## src/rtl/uart_baud_gen.sv

```systemverilog
// rtl/uart_baud_gen.sv - fractional baud-rate tick generator for the UART datapath
//
// Produces single-cycle enables on clk at the oversample rate, at the bit
// rate and at the bit midpoint, from a runtime-programmable {int,frac}
// sample-period divisor.
//
// Ports:
//   clk, rst_n     system clock, asynchronous active-low reset
//   en             run enable; low holds counters, accumulator and index cleared
//   resync         one-cycle restart of the tick phase (start-bit alignment)
//   div_load       capture div_int/div_frac into the shadow divisor
//   div_int        integer sample-period divisor (clk cycles)
//   div_frac       fractional sample-period divisor (1/2^FRAC_W cycles)
//   sample_tick    pulse at the oversample rate
//   baud_tick      pulse on the last sample tick of each bit
//   mid_tick       pulse on the sample tick at the bit midpoint
//   sample_idx     index of the most recent sample tick within the bit
//   div_active     divisor in use, {int,frac}, int clamped to >= 2

module uart_baud_gen #(
  parameter int OVERSAMPLE       = 16,
  parameter int DIV_W            = 16,
  parameter int FRAC_W           = 4,
  parameter int DEFAULT_DIV_INT  = 54,
  parameter int DEFAULT_DIV_FRAC = 4,
  localparam int IDX_W           = $clog2(OVERSAMPLE)
) (
  input  logic                    clk,
  input  logic                    rst_n,
  input  logic                    en,
  input  logic                    resync,
  input  logic                    div_load,
  input  logic [DIV_W-1:0]        div_int,
  input  logic [FRAC_W-1:0]       div_frac,
  output logic                    sample_tick,
  output logic                    baud_tick,
  output logic                    mid_tick,
  output logic [IDX_W-1:0]        sample_idx,
  output logic [DIV_W+FRAC_W-1:0] div_active
);

  localparam logic [DIV_W-1:0]  DEF_INT  = DIV_W'(DEFAULT_DIV_INT);
  localparam logic [FRAC_W-1:0] DEF_FRAC = FRAC_W'(DEFAULT_DIV_FRAC);
  localparam logic [DIV_W-1:0]  MIN_INT  = DIV_W'(2);
  localparam logic [IDX_W-1:0]  LAST_IDX = IDX_W'(OVERSAMPLE - 1);
  localparam logic [IDX_W-1:0]  MID_IDX  = IDX_W'(OVERSAMPLE / 2 - 1);

  logic [DIV_W-1:0]  cnt;
  logic [FRAC_W-1:0] acc;
  logic [IDX_W-1:0]  nxt_idx;     // index the next sample tick will carry
  logic [DIV_W-1:0]  act_int;
  logic [FRAC_W-1:0] act_frac;
  logic [DIV_W-1:0]  shd_int;
  logic [FRAC_W-1:0] shd_frac;
  logic              pend;        // shadow holds a divisor not yet transferred

  logic [FRAC_W:0]   acc_sum;
  logic              carry;
  logic [DIV_W:0]    period_m1;
  logic              wrap;
  logic              clear;
  logic              xfer;

  // acc is held for the whole interval and advanced when it ends, so the
  // carry seen throughout an interval is the one computed at its start.
  assign acc_sum   = {1'b0, acc} + {1'b0, act_frac};
  assign carry     = acc_sum[FRAC_W];
  assign period_m1 = {1'b0, act_int} + {{DIV_W{1'b0}}, carry} - {{DIV_W{1'b0}}, 1'b1};
  assign wrap      = ({1'b0, cnt} == period_m1);
  assign clear     = resync || !en;
  // Transfer at a bit boundary, or straight away while the generator is idle.
  assign xfer      = pend && (baud_tick || !en);

  assign div_active = {act_int, act_frac};

  always_ff @(posedge clk or negedge rst_n) begin
    if (!rst_n) begin
      cnt         <= '0;
      acc         <= '0;
      nxt_idx     <= '0;
      sample_idx  <= '0;
      sample_tick <= 1'b0;
      baud_tick   <= 1'b0;
      mid_tick    <= 1'b0;
      act_int     <= DEF_INT;
      act_frac    <= DEF_FRAC;
      shd_int     <= DEF_INT;
      shd_frac    <= DEF_FRAC;
      pend        <= 1'b0;
    end else begin
      if (clear) begin
        cnt         <= '0;
        acc         <= '0;
        nxt_idx     <= '0;
        sample_idx  <= '0;
        sample_tick <= 1'b0;
        baud_tick   <= 1'b0;
        mid_tick    <= 1'b0;
      end else begin
        sample_tick <= wrap;
        baud_tick   <= wrap && (nxt_idx == LAST_IDX);
        mid_tick    <= wrap && (nxt_idx == MID_IDX);
        if (wrap) begin
          cnt        <= '0;
          acc        <= acc_sum[FRAC_W-1:0];
          sample_idx <= nxt_idx;
          nxt_idx    <= nxt_idx + 1'b1;
        end else begin
          cnt <= cnt + 1'b1;
        end
        // A new divisor starts its bit with a clean fractional phase.
        if (xfer) begin
          acc <= '0;
        end
      end

      if (xfer) begin
        act_int  <= (shd_int < MIN_INT) ? MIN_INT : shd_int;
        act_frac <= shd_frac;
        pend     <= 1'b0;
      end
      // A capture in the transfer cycle lands after the old shadow was used.
      if (div_load) begin
        shd_int  <= div_int;
        shd_frac <= div_frac;
        pend     <= 1'b1;
      end
    end
  end

endmodule
```

## config.mk

```make
export PLATFORM = ihp-sg13g2
export DESIGN_NAME = uart_baud_gen
export DESIGN_NICKNAME = d
export VERILOG_FILES = /design/src/rtl/uart_baud_gen.sv
export SDC_FILE = /design/constraint.sdc
export NUM_CORES = 1
export LEC_CHECK = 0
export BUFFER_PORTS_ARGS = -buffer_cell sg13g2_buf_2
export CAP_MARGIN = 5
export CORE_ASPECT_RATIO = 1.2
export CORE_MARGIN = 35
export CORE_UTILIZATION = 40
export DETAILED_ROUTE_END_ITERATION = 6
export GPL_TIMING_DRIVEN = 0
export PLACE_DENSITY = 0.62
export SLEW_MARGIN = 5
export SYNTH_ARGS = -nofsm -noshare
export SYNTH_HDL_FRONTEND = slang
export SYNTH_SLANG_ARGS = --single-unit
```

## constraint.sdc

```tcl
create_clock -name clk -period 4.8 [get_ports clk]
set_clock_uncertainty 0.1 [all_clocks]
set_input_delay 1.2 -clock clk [delete_from_list [all_inputs] [get_ports clk]]
set_output_delay 1.2 -clock clk [all_outputs]
set_load 0.005 [all_outputs]
```

== Word level (Yosys, flattened, before mapping) ==
Index checks and enable logic that the tools add are counted.

* Output and inout bits: 27
* Flip-flop bits (word level): 72
* Logic and storage cells: 45
* Bits of input ports: 25
* Memory bits (read-only): 0
* RAM bits: 0
* Memories kept: 0
* Latch bits: 0

* Equality and inequality tests: 3
* Shifts and indexed selects: 0
* $add $sub $neg: 5
* Divide/modulo/power cells: 0
* Multiplexer cells: 15
* Bitwise gates (word level): 0
* Reductions and logical operators: 9
* Multipliers: 0
* Order comparisons: 1

{| class="wikitable"
|+ Operators by type and width
! operator !! number
|-
| $mux 16 || 3
|-
| $mux 4 || 7
|-
| $add 16x1->17 || 1
|-
| $eq 16x17->1 || 1
|-
| $sub 17x1->17 const B || 1
|-
| $add 16x1->16 const B || 1
|-
| $lt 16x2->1 const B || 1
|-
| $add 4x4->5 || 1
|-
| $mux 1 || 5
|-
| $add 4x1->4 const B || 1
|-
| $eq 4x3->1 const B || 1
|-
| $eq 4x4->1 const B || 1
|-
| $reduce_bool 2->1 || 2
|-
| $logic_and 1x1->1 || 3
|-
| $reduce_bool 3->1 || 1
|-
| $logic_or 1x1->1 || 2
|-
| $logic_not 1->1 || 1
|}

== Logic depth before layout (Yosys ltp) ==
Gate-level depths: netlist of run 1.

* Depth after elaboration: 7
* Mapped depth: 11
* Mapped depth without buffers: 8

== Worst setup path after synthesis of run 1 ==
No wires, ideal clock.

* Path kind: input to register
* Start: input en
* End: register act_int[5]
* Arrival: 1837 ps
* Path buffers: 2
* Stages on the path: 5
* Setup slack: 2741 ps
* Library setup time: 122 ps
* Data required time: 4578 ps
* Cell sequence: inv_1 o21ai_1 buf_1 buf_1 mux2_1

* Cells in the longest elaborated chain, start to end: 3

{| class="wikitable"
|+ RTL lines
! element !! RTL line !! RTL
|-
| start, declared || 30 || <nowiki>input logic en,</nowiki>
|-
| $logic_not 1->1 || 72 || <nowiki>assign xfer = pend && (baud_tick || !en);</nowiki>
|-
| $logic_or 1x1->1 || 72 ||
|-
| $logic_and 1x1->1 || 72 ||
|-
| end signal, assigned || 118 || <nowiki>act_int <= (shd_int < MIN_INT) ? MIN_INT : shd_int;</nowiki>
|-
| end, declared || 51 || <nowiki>logic [DIV_W-1:0] act_int;</nowiki>
|}

No other way between the ends.
A chain may end at the register's enable or synchronous reset.

== Final worst setup path of run 1 ==
* Start: register act_frac[1]
* End: register sample_idx[2]

* Cells in the longest elaborated chain, start to end: 5

{| class="wikitable"
|+ RTL lines
! element !! RTL line !! RTL
|-
| start, declared || 52 || <nowiki>logic [FRAC_W-1:0] act_frac;</nowiki>
|-
| start signal, assigned || 119 || <nowiki>act_frac <= shd_frac;</nowiki>
|-
| $add 4x4->5 || 66 || <nowiki>assign acc_sum = {1'b0, acc} + {1'b0, act_frac};</nowiki>
|-
| $add 16x1->17 || 68 || <nowiki>assign period_m1 = {1'b0, act_int} + {{DIV_W{1'b0}}, carry} - {{DIV_W{1'b0}}, 1'b1};</nowiki>
|-
| $sub 17x1->17 || 68 ||
|-
| $eq 16x17->1 || 69 || <nowiki>assign wrap = ({1'b0, cnt} == period_m1);</nowiki>
|-
| $reduce_bool 2->1 (no source line) || - ||
|-
| end signal, assigned || 106 || <nowiki>sample_idx <= nxt_idx;</nowiki>
|-
| end, declared || 38 || <nowiki>output logic [IDX_W-1:0] sample_idx,</nowiki>
|}

No other way between the ends.

==> metrics.md, run 1 <==
| Metric | Value |
|---|---|
| Register Area | 3530 µm² |
| Slowest stage cell, crit path | nor4_2 |
| CP arrival | 2.81 ns |
| Antenna Nets Post-Route | 0 |
| Launch point of the worst reg-to-reg path | act_frac[1]$_DFFE_PN0P_ |
| RSZ-0062 raised after global routing | false |
| Failing checks | max-fanout violations |
| Top cells by area, synth | dfrbpq_1 52%, mux2_1 12%, xnor2_1 3.8% |
| Gr usage total | 0.0461 |
| Final worst path period share | 0.569 |
| Mean Syn Cell Area | 18.5 µm² |
| Worst-path fanout max | 8 |
| Die W | 189 µm |
| Dominant synthesized flop cell | dfrbpq_1 |
| Yosys cell types | 31 |
| Final setup viols | 0 |
| Peak VDD IR | 0.00272 V |
| First-pass GRT wire length | 20700 µm |
| Flop pwr share | 0.507 |
| Clk pwr share | 0.398 |
| Switch Pwr | 0.320 mW |
| Drc violations | 0 |
| Register area share after synthesis | 0.515 |
| Post-synthesis instance area | 6850 µm² |
| CTS Hold Buffers Added | 0 |
| Crit path time final | 2.73 ns |
| Fill cells | 942 |
| Final slew viol count | 0 |
| Number of H-tree levels | 4 |
| Area of the die | 40400 µm² |
| Initial drt markers | 143 |
| Wire length on Metal4 | 347 µm |
| Crit path launch type | register |
| Comb power frac | 0.095 |
| Clock Sinks | 72 |
| Vias in the first global route | 2947 |
| Pins over their fanout limit | 1 |
| Placed Instances | 443 |
| Initial Util | 0.411 |
| Drt total wl | 13500 µm |
| Max stage delay on crit path | 0.27 ns |
| Final Wtd Congestion | 0.505 |
| Fin cells | 468 |
| Setup TNS | 0 ns |
| N_diodes | 0 |
| DR vias | 2916 |
| CP Capture Type | register |
| Yosys top cell by area | dfrbpq_1 |
| Area of the multi-input gates | 3080 µm² |
| Fin. Hold Viols | 0 |
| Synth top area share | 0.515 |
| CTS tree | built |
| Clock latency on the worst-skew pair | 0.30 ns |
| Min-Delay Startpoint | nxt_idx[3]$_DFFE_PN0P_ |
| CP required | 4.88 ns |
| Port Buffers | 50 |
| Worst Tran Pin Value | 0.407 ns |
| WL Metal3 | 5350 µm |
| Leak pwr | 578 nW |
| Area grow syn2layout | 20.6% |
| HPWL after DPL | 10900 µm |
| Grt ovf | 0 |
| Fmax | 0.366 GHz |
| Hold Crit Class | register to register |
| R2r setup slk | 2.07 ns |
| Total number of yosys warnings | 1 |
| CTS Buffer Depth | 2 |
| PwrDens | 214 nW/µm² |
| Rows | 37 |
| N_taps | 0 |
| Root buffer cell | buf_8 |
| Crit. Startpoint | act_frac[1]$_DFFE_PN0P_ |
| Final nets | 487 |
| Die height | 213 µm |
| Placement Setup Slack | 2.07 ns |
| Pre-antenna DRT Iters | 4 |
| Core ar. | 16600 µm² |
| Initial antenna violation count | 0 |
| Maxcap violations | 0 |
| Crit path kind | register to register |
| Slew margin rel. | 0.838 |
| Status | finished with violations |
| CP top delay family | buffers and inverters |
| Cell Int Power | 1.45 mW |
| Num CTS Buffers | 17 |
| Final WS setup | 2.07 ns |
| Sw Share | 0.181 |
| Share of cells above drive strength 1 | 0.165 |
| Cells after Synth | 370 |
| CTS clk-pin slew, worst paths | 0.03 ns |
| Top Metal Used | Metal4 |
| Routed len/inst | 28.9 µm |
| Largest net degree at the start of global routing | 17 |
| Syn_nets | 395 |
| Buf/Inv on CP | 6 |
| FF+latch count, synth | 72 |
| Boundary Pins | 52 |
| Ordered cell list for the critical path | a22oi_1, o21ai_1, a221oi_1, buf_2, buf_1, buf_4, buf_1, nand4_1, nand3b_1, nand2_2, nor4_2, buf_8, buf_1, mux2_1 |
| Most frequent cell on the critical path | buf_1 |
| Post_cts resized | 0 |
| Mean number of vias per cell | 6.23 |
| Post-CTS Setup Repair Bufs | 0 |
| Routed length on Metal2 | 7840 µm |
## cell usage in the layout (no fill, tap or decap), types with 5 or more instances in the layout
cell type,count
a21oi_1,9
and3_1,5
inv_1,26
mux2_1,46
dfrbpq_1,72
nand4_1,8
and2_1,14
nor2_1,24
buf_1,32
xnor2_1,18
nand2_1,24
buf_2,54
buf_16,16
xor2_1,13
nor2b_1,7
nand2b_1,13
o21ai_1,9
nor4_1,13
nor3_1,18
a22oi_1,5
nand3_1,17
and4_1,5
## flip-flops by register name, summed over array words and instances (netlist names)
signal	count
baud_tick	1
nxt_idx	4
acc	4
act_int	16
shd_int	16
sample_tick	1
sample_idx	4
cnt	16
pend	1
act_frac	4
mid_tick	1
shd_frac	4
## power groups by stage
stage	Sequential [mW]	Clock (mW)	Combinational, mW
after floorplan	0.895	0	0.101
after global placement	0.905	0	0.161
after detailed placement	0.906	0	0.169
after CTS	0.900	0.717	0.170
after global routing	0.905	0.742	0.185
final	0.898	0.705	0.168
## metrics by stage
stage                     cell area, µm²  utilization  power, mW  hold WS, ns
after floorplan                     6850            -      0.996        0.153
after global placement              7300        0.438       1.07        0.178
after detailed placement            7470        0.448       1.08        0.181
after CTS                           8260        0.496       1.79        0.187
after global routing                8260        0.496       1.83        0.204
final                               8260        0.496       1.77        0.192
## cells in the mapped netlist, types with 7 or more instances
cell,instances
nand2_1,24
a21oi_1,9
dfrbpq_1,72
and2_1,14
inv_1,18
xor2_1,13
nand3_1,17
nor4_1,13
buf_1,9
nand2b_1,13
o21ai_1,9
nand4_1,8
xnor2_1,18
nor2_1,24
nor3_1,18
nor2b_1,7
mux2_1,46
## cells by family after synthesis
group           share of synthesized area
xor+xnor                           0.0657
compound gates                     0.0397
simple gates                        0.223
flops                               0.515
buf+inv                            0.0347
mux                                 0.122
## cell type report
class                           instances  share of cell area
Buffer                                 15              0.0169
Clock buffer                           17              0.0907
Clock inverter                          8             0.00527
Inverter                               18              0.0119
Multi-Input combinational cell        265               0.373
Sequential cell                        72               0.427
Timing Repair Buffer                   73              0.0751
## path summary, 6_finish.rpt
check | depth (start not counted) | to
max in group asynchronous | 5 | acc[3]$_DFFE_PN0P_
worst max register to register | 14 | sample_idx[2]$_DFFE_PN0P_
worst max-delay path | 14 | sample_idx[2]$_DFFE_PN0P_
min in group asynchronous | 3 | cnt[5]$_DFF_PN0_
worst min-delay path | 1 | mid_tick$_DFF_PN0_
worst min register to register | 1 | mid_tick$_DFF_PN0_
## routing by layer
layer   vias up  GRT usage
Metal5        -          0
Metal4        0          0
Metal3       61     0.0651
Metal2     1313      0.126
Metal1     1542          -
No activity file was read; power rests on OpenSTA's default activity.
==> inputs of run 2 (changes only) <==
PLACE_DENSITY = 0.64   (was 0.62)
clock period = 2.4 ns   (was 4.8 ns; I/O delays follow)
==> run 2 against run 1 <==
Largest power group unchanged. Routed wire length grew 2.7%. Combinational power is 100% higher. Count of clock-buffer cells in the layout is the same. The run still ends with max-fanout violations unresolved. Flip-flop and latch count did not move. Maximum frequency grew 21%.
==> metrics.md, run 2 (same netlist as run 1, synthesis figures left out) <==
| Metric | Value |
|---|---|
| Clock Sinks | 72 (unchanged) |
| CP Capture Type | register |
| Final worst path period share | 0.939 (+0.370) |
| Pre-antenna DRT Iters | 4 (unchanged) |
| Die W | 189 µm (unchanged) |
| Most frequent cells in the layout | 70 x dfrbpq_1, 56 x buf_2, 45 x mux2_1 |
| Power Total | 3.56 mW (+100%) |
| Clock latency on the worst-skew pair | 0.30 ns (about the same) |
| R2r setup slk | 0.15 ns (-1.92 ns) |
| DR vias | 2961 (+1.5%) |
| Initial Util | 0.411 (unchanged) |
| CTS Buffer Depth | 2 (unchanged) |
| Final nets | 497 (+2.1%) |
| Fmax | 0.444 GHz (+21%) |
| Min-Delay Startpoint | nxt_idx[3]$_DFFE_PN0P_ |
| Initial antenna violation count | 0 (unchanged) |
| CTS Hold Buffers Added | 0 (unchanged) |
| HPWL after DPL | 10900 µm (-0.72%) |
| Fin. Hold Viols | 0 (unchanged) |
| Routed length on Metal2 | 7610 µm (-2.9%) |
| Top flop regs | act_int (16), cnt (16), shd_int (16) |
| Crit path time final | 2.25 ns (-0.478 ns) |
| Num CTS Buffers | 17 (unchanged) |
| Vias in the first global route | 2988 (+1.4%) |
| Crit path kind | register to register |
| Final slew viol count | 0 (unchanged) |
| Pins over their fanout limit | 1 (unchanged) |
| Core ar. | 16600 µm² (unchanged) |
| Fin cells | 478 (+2.1%) |
| Final WS setup | 0.146 ns (-1.92 ns) |
| Final Wtd Congestion | 0.497 (-1.6%) |
| Root buffer cell | buf_8 |
| CP arrival | 2.34 ns (-0.47 ns) |
| Hold Crit Class | register to register |
| Failing checks | max-fanout violations |
| Area of the die | 40400 µm² (unchanged) |
| Number of H-tree levels | 4 (unchanged) |
| PwrDens | 423 nW/µm² (+97%) |
| Slew margin rel. | 0.892 (+0.0544) |
| Gr usage total | 0.0462 (+0.0000714) |
| Reg2reg path depth | 16 (+2) |
| CTS clk-pin slew, worst paths | 0.03 ns (about the same) |
| Grt ovf | 0 (unchanged) |
| Die height | 213 µm (unchanged) |
| Share of cells above drive strength 1 | 0.192 (+0.0279) |
| Placed Instances | 443 (unchanged) |
| Routed len/inst | 29.1 µm (+0.60%) |
| Boundary Pins | 52 (unchanged) |
| Placement Setup Slack | -0.295 ns (-2.37 ns) |
| Setup TNS | 0 ns (unchanged) |
| Final setup viols | 0 (unchanged) |
| Area grow syn2layout | 23.1% |
| WL Metal3 | 5750 µm (+7.5%) |
| Largest net degree at the start of global routing | 17 (unchanged) |
| Rows | 37 (unchanged) |
| CTS tree | built |
| First-pass GRT wire length | 20800 µm (+0.45%) |
| Launch point of the worst reg-to-reg path | acc[1]$_DFFE_PN0P_ |
| Crit path launch type | register |
| Peak VDD IR | 0.00555 V (+100%) |
| Drt total wl | 13900 µm (+2.7%) |
| Maxcap violations | 0 (unchanged) |
| N_diodes | 0 (unchanged) |
| Mean number of vias per cell | 6.19 (-0.58%) |
| Initial drt markers | 152 (+6.3%) |
| N_taps | 0 (unchanged) |
| Port Buffers | 50 (unchanged) |
| Drc violations | 0 (unchanged) |
| Hold path cells | 1 (unchanged) |
| Worst-path fanout max | 8 (unchanged) |
| Status | finished with violations |
| Wire length on Metal4 | 545 µm (+57%) |
| CP required | 2.48 ns (-2.40 ns) |
| Hold endpoint | mid_tick$_DFF_PN0_ |
| Reg2reg end | sample_idx[2]$_DFFE_PN0P_ |
| Leak pwr | 569 nW (-1.6%) |
| Antenna Nets Post-Route | 0 (unchanged) |
| Commonest non-fill, non-tap cell in the layout | dfrbpq_1 |
| Worst Tran Pin Value | 0.270 ns (-0.137 ns) |
-- run 2: cell count changes in the layout (fill, tap and decap cells not counted), sizes merged --
cell,before,now
buf,105,115
-- run 2: where the power goes --
part / internal, mW / total [mW] / switching [mW]
combinational: 0.175 / 0.343 / 0.168
clock: 1.01 / 1.42 / 0.412
sequential: 1.73 / 1.80 / 0.0715
total: 2.91 / 3.56 / 0.651
-- run 2: final cells by class --
| type | count | area (µm²) |
|---|---|---|
| fillers | 942 | 8220 |
| flip-flops and latches | 72 | 3530 |
| multi-input cells | 265 | 3130 |
| clock buffers | 17 | 749 |
| repair buffers | 83 | 733 |
| plain buffers | 15 | 140 |
| inverters | 18 | 98.0 |
| clock inverters | 8 | 43.5 |
-- run 2: worst max-delay path by stage --
| stage | slack (ns) | from | endpoint | depth (start not counted) |
|---|---|---|---|---|
| 2_1_floorplan | 0.43 | act_int[2]$_DFFE_PN1P_ | nxt_idx[0]$_DFFE_PN0P_ | 10 |
| 3_3_place_gp | 0.08 | act_int[2]$_DFFE_PN1P_ | nxt_idx[0]$_DFFE_PN0P_ | 10 |
| 3_5_place_dp | -0.30 | act_frac[1]$_DFFE_PN0P_ | sample_idx[2]$_DFFE_PN0P_ | 14 |
| 4_1_cts | 0.03 | act_frac[1]$_DFFE_PN0P_ | sample_idx[2]$_DFFE_PN0P_ | 15 |
| 5_1_grt | -0.003 | acc[0]$_DFFE_PN0P_ | sample_idx[1]$_DFFE_PN0P_ | 14 |
| 6_report | 0.15 | acc[1]$_DFFE_PN0P_ | sample_idx[2]$_DFFE_PN0P_ | 16 |
-- run 2: worst max-delay path: stages (launching register included) --
cell	delay, ns
dfrbpq_1	0.20
a22oi_1	0.14
o21ai_1	0.13
a221oi_1	0.17
buf_2	0.11
buf_4	0.11
buf_4	0.10
buf_4	0.11
nand4_1	0.10
nand3b_1	0.07
buf_4	0.11
nand2_2	0.06
nor4_2	0.16
buf_2	0.12
buf_8	0.07
buf_4	0.11
mux2_1	0.16
-- run 2: through the flow --
stage | instance area [µm²] | hold slack (ns) | utilization
2_1_floorplan | 6850 | 0.153 | -
3_3_place_gp | 7300 | 0.172 | 0.438
3_5_place_dp | 7470 | 0.172 | 0.448
4_1_cts | 8330 | 0.180 | 0.500
5_1_grt | 8420 | 0.201 | 0.506
6_report | 8420 | 0.181 | 0.506
-- run 2: what timing repair did --
item	in CTS	in global routing
setup buffers	5	5
setup endpoints to repair	18	27
pin swaps	3	5
cloned	0	0
gates resized for setup	5	12
-- run 2: layer usage --
layer   global-route usage  up-vias  share of wire
Metal4             0.00205        0          0.039
Metal5                   0        -              0
Metal1                   -     1566              -
Metal3              0.0693       60           0.41
Metal2               0.119     1335           0.55
==> inputs of run 3 (changes only) <==
SETUP_SLACK_MARGIN = 0.5   (was not set)
==> run 3 against run 2 <==
The flow still finishes with violations (max-fanout violations). Utilization is 4.5 points higher. Count of clock-buffer cells in the layout is the same. Global-route usage up 0.42 points. Sequential power barely moved.
==> metrics.md, run 3 (same netlist as run 1, synthesis figures left out) <==
| Metric | Value |
|---|---|
| Top flop regs | act_int (16), cnt (16), shd_int (16) |
| Routed len/inst | 28.8 µm (-0.92%) |
| CTS tree | built |
| Area grow syn2layout | 34.0% |
| Final nets | 535 (+7.6%) |
| Boundary Pins | 52 (unchanged) |
| Pre-antenna DRT Iters | 4 (unchanged) |
| Final worst path period share | 0.929 (-0.0102) |
| Port Buffers | 50 (unchanged) |
| CP endpoint | sample_idx[3]$_DFFE_PN0P_ |
| Peak VDD IR | 0.00358 V (-36%) |
| RSZ-0062 raised after global routing | true |
| Pins over their fanout limit | 1 (unchanged) |
| First-pass GRT wire length | 22800 µm (+9.6%) |
| Clock Sinks | 72 (unchanged) |
| Hold Worst Slack | 0.190 ns (+0.00859 ns) |
| Fmax | 0.449 GHz (+1.1%) |
| Initial antenna violation count | 0 (unchanged) |
| Final Util | 0.551 (+0.0451) |
| CTS Hold Buffers Added | 0 (unchanged) |
| Reg2reg path depth | 16 (unchanged) |
| Drc violations | 0 (unchanged) |
| PwrDens | 393 nW/µm² (-6.9%) |
| Area of the die | 40400 µm² (unchanged) |
| Maxcap violations | 0 (unchanged) |
| Most frequent cells in the layout | 67 x dfrbpq_1, 63 x buf_2, 59 x buf_1 |
| Hold Crit Class | register to register |
| Status | finished with violations |
| Gr usage total | 0.0504 (+0.00421) |
| Crit path time final | 2.23 ns (-0.0246 ns) |
| CP arrival | 2.31 ns (-0.03 ns) |
| Mean number of vias per cell | 6.13 (-1.1%) |
| Final slew viol count | 0 (unchanged) |
| Worst Tran Pin Value | 0.359 ns (+0.0886 ns) |
| Reg2reg end | sample_idx[3]$_DFFE_PN0P_ |
| CTS clk-pin slew, worst paths | 0.03 ns (about the same) |
| Grt ovf | 0 (unchanged) |
| Die W | 189 µm (unchanged) |
| Crit. Startpoint | act_frac[1]$_DFFE_PN0P_ |
| Share of cells above drive strength 1 | 0.262 (+0.0692) |
| Launch point of the worst reg-to-reg path | act_frac[1]$_DFFE_PN0P_ |
| Crit path kind | register to register |
| Number of H-tree levels | 4 (unchanged) |
| N_taps | 0 (unchanged) |
| DR vias | 3162 (+6.8%) |
| Initial drt markers | 221 (+45%) |
| CTS Buffer Depth | 2 (unchanged) |
| Num CTS Buffers | 17 (unchanged) |
| Slew margin rel. | 0.857 (-0.0353) |
| Drt total wl | 14900 µm (+7.0%) |
| N_diodes | 0 (unchanged) |
| Largest net degree at the start of global routing | 17 (unchanged) |
| Final Wtd Congestion | 0.502 (+0.99%) |
| Commonest non-fill, non-tap cell in the layout | dfrbpq_1 |
| Fin. Hold Viols | 0 (unchanged) |
| Crit path launch type | register |
| Initial Util | 0.411 (unchanged) |
| Failing checks | max-fanout violations |
| CP Capture Type | register |
| Min-Delay Startpoint | sample_idx[0]$_DFFE_PN0P_ |
| Clock latency on the worst-skew pair | 0.30 ns (about the same) |
| Power Total | 3.61 mW (+1.4%) |
| HPWL after DPL | 10800 µm (-0.56%) |
| Leak pwr | 535 nW (-5.9%) |
| Rows | 37 (unchanged) |
| Worst-path fanout max | 5 (-3) |
| Vias in the first global route | 3178 (+6.4%) |
| R2r setup slk | 0.17 ns (+0.02 ns) |
| Final setup viols | 0 (unchanged) |
| Core ar. | 16600 µm² (unchanged) |
| Root buffer cell | buf_8 |
| Die height | 213 µm (unchanged) |
| CP required | 2.48 ns (about the same) |
| Antenna Nets Post-Route | 0 (unchanged) |
==> run 3: cell types whose count changed in the layout (fill, tap and decap cells not counted), moves of 4 or more <==
cell / change
buf_1: +24
nor3_1: -16
nor3_2: +16
buf_2: +7
buf_8: +6
nor4_1: -6
nor4_2: +6
buf_16: +5
buf_4: -4
==> run 3: how the worst min path moves through the flow <==
stage               slack (ns)  cells after the start                         to
floorplan                 0.15                      1         mid_tick$_DFF_PN0_
global placement          0.18                      1         mid_tick$_DFF_PN0_
detailed placement        0.18                      1         mid_tick$_DFF_PN0_
CTS                       0.20                      2  sample_idx[0]$_DFFE_PN0P_
global route              0.21                      2     act_int[0]$_DFFE_PN0P_
finish                    0.19                      2  sample_idx[0]$_DFFE_PN0P_
==> run 3: where the power goes <==
part	internal (mW)	switching, mW
combinational	0.203	0.192
clock	1.01	0.409
sequential	1.73	0.0697
total	2.94	0.670
==> run 3: cell type report <==
cell class / instances / area [µm²]
multi-input cells: 265 / 3330
flip-flops and latches: 72 / 3540
clock buffers: 17 / 749
repair buffers: 121 / 1240
plain buffers: 15 / 180
fillers: 892 / 7470
inverters: 18 / 98.0
clock inverters: 8 / 43.5
==> run 3: through the flow <==
step	instance area, µm²	worst slack (ns)	cells	TNS [ns]
floorplan	6850	0.515	370	0
global placement	7300	0.179	420	0
detailed placement	7480	-0.280	444	-2.78
CTS	9130	0.278	512	0
global route	9180	0.0137	516	0
finish	9180	0.171	516	0
==> run 3: critical path: stages (launching register included) <==
cell,delay [ns]
dfrbpq_2,0.20
a22oi_1,0.09
buf_2,0.10
nor4_2,0.11
a221oi_1,0.07
buf_2,0.11
buf_8,0.08
buf_2,0.08
buf_2,0.08
and2_1,0.07
o21ai_1,0.16
nand3_1,0.14
buf_2,0.12
nor4_2,0.22
buf_2,0.15
buf_2,0.09
mux2_1,0.15
==> run 3: what timing repair did <==
item | CTS | global route
endpoints found under the setup margin | 31 | 31
pin swaps | 36 | 9
setup buffers | 43 | 4
gates cloned | 0 | 0
gates resized for setup | 68 | 7
==> run 3: metal layers <==
metal,up-vias,routed length (µm),track usage
Metal1,1642,-,-
Metal2,1417,8320,0.138
Metal3,103,5710,0.0696
Metal4,0,849,0.00194
Metal5,-,0,0
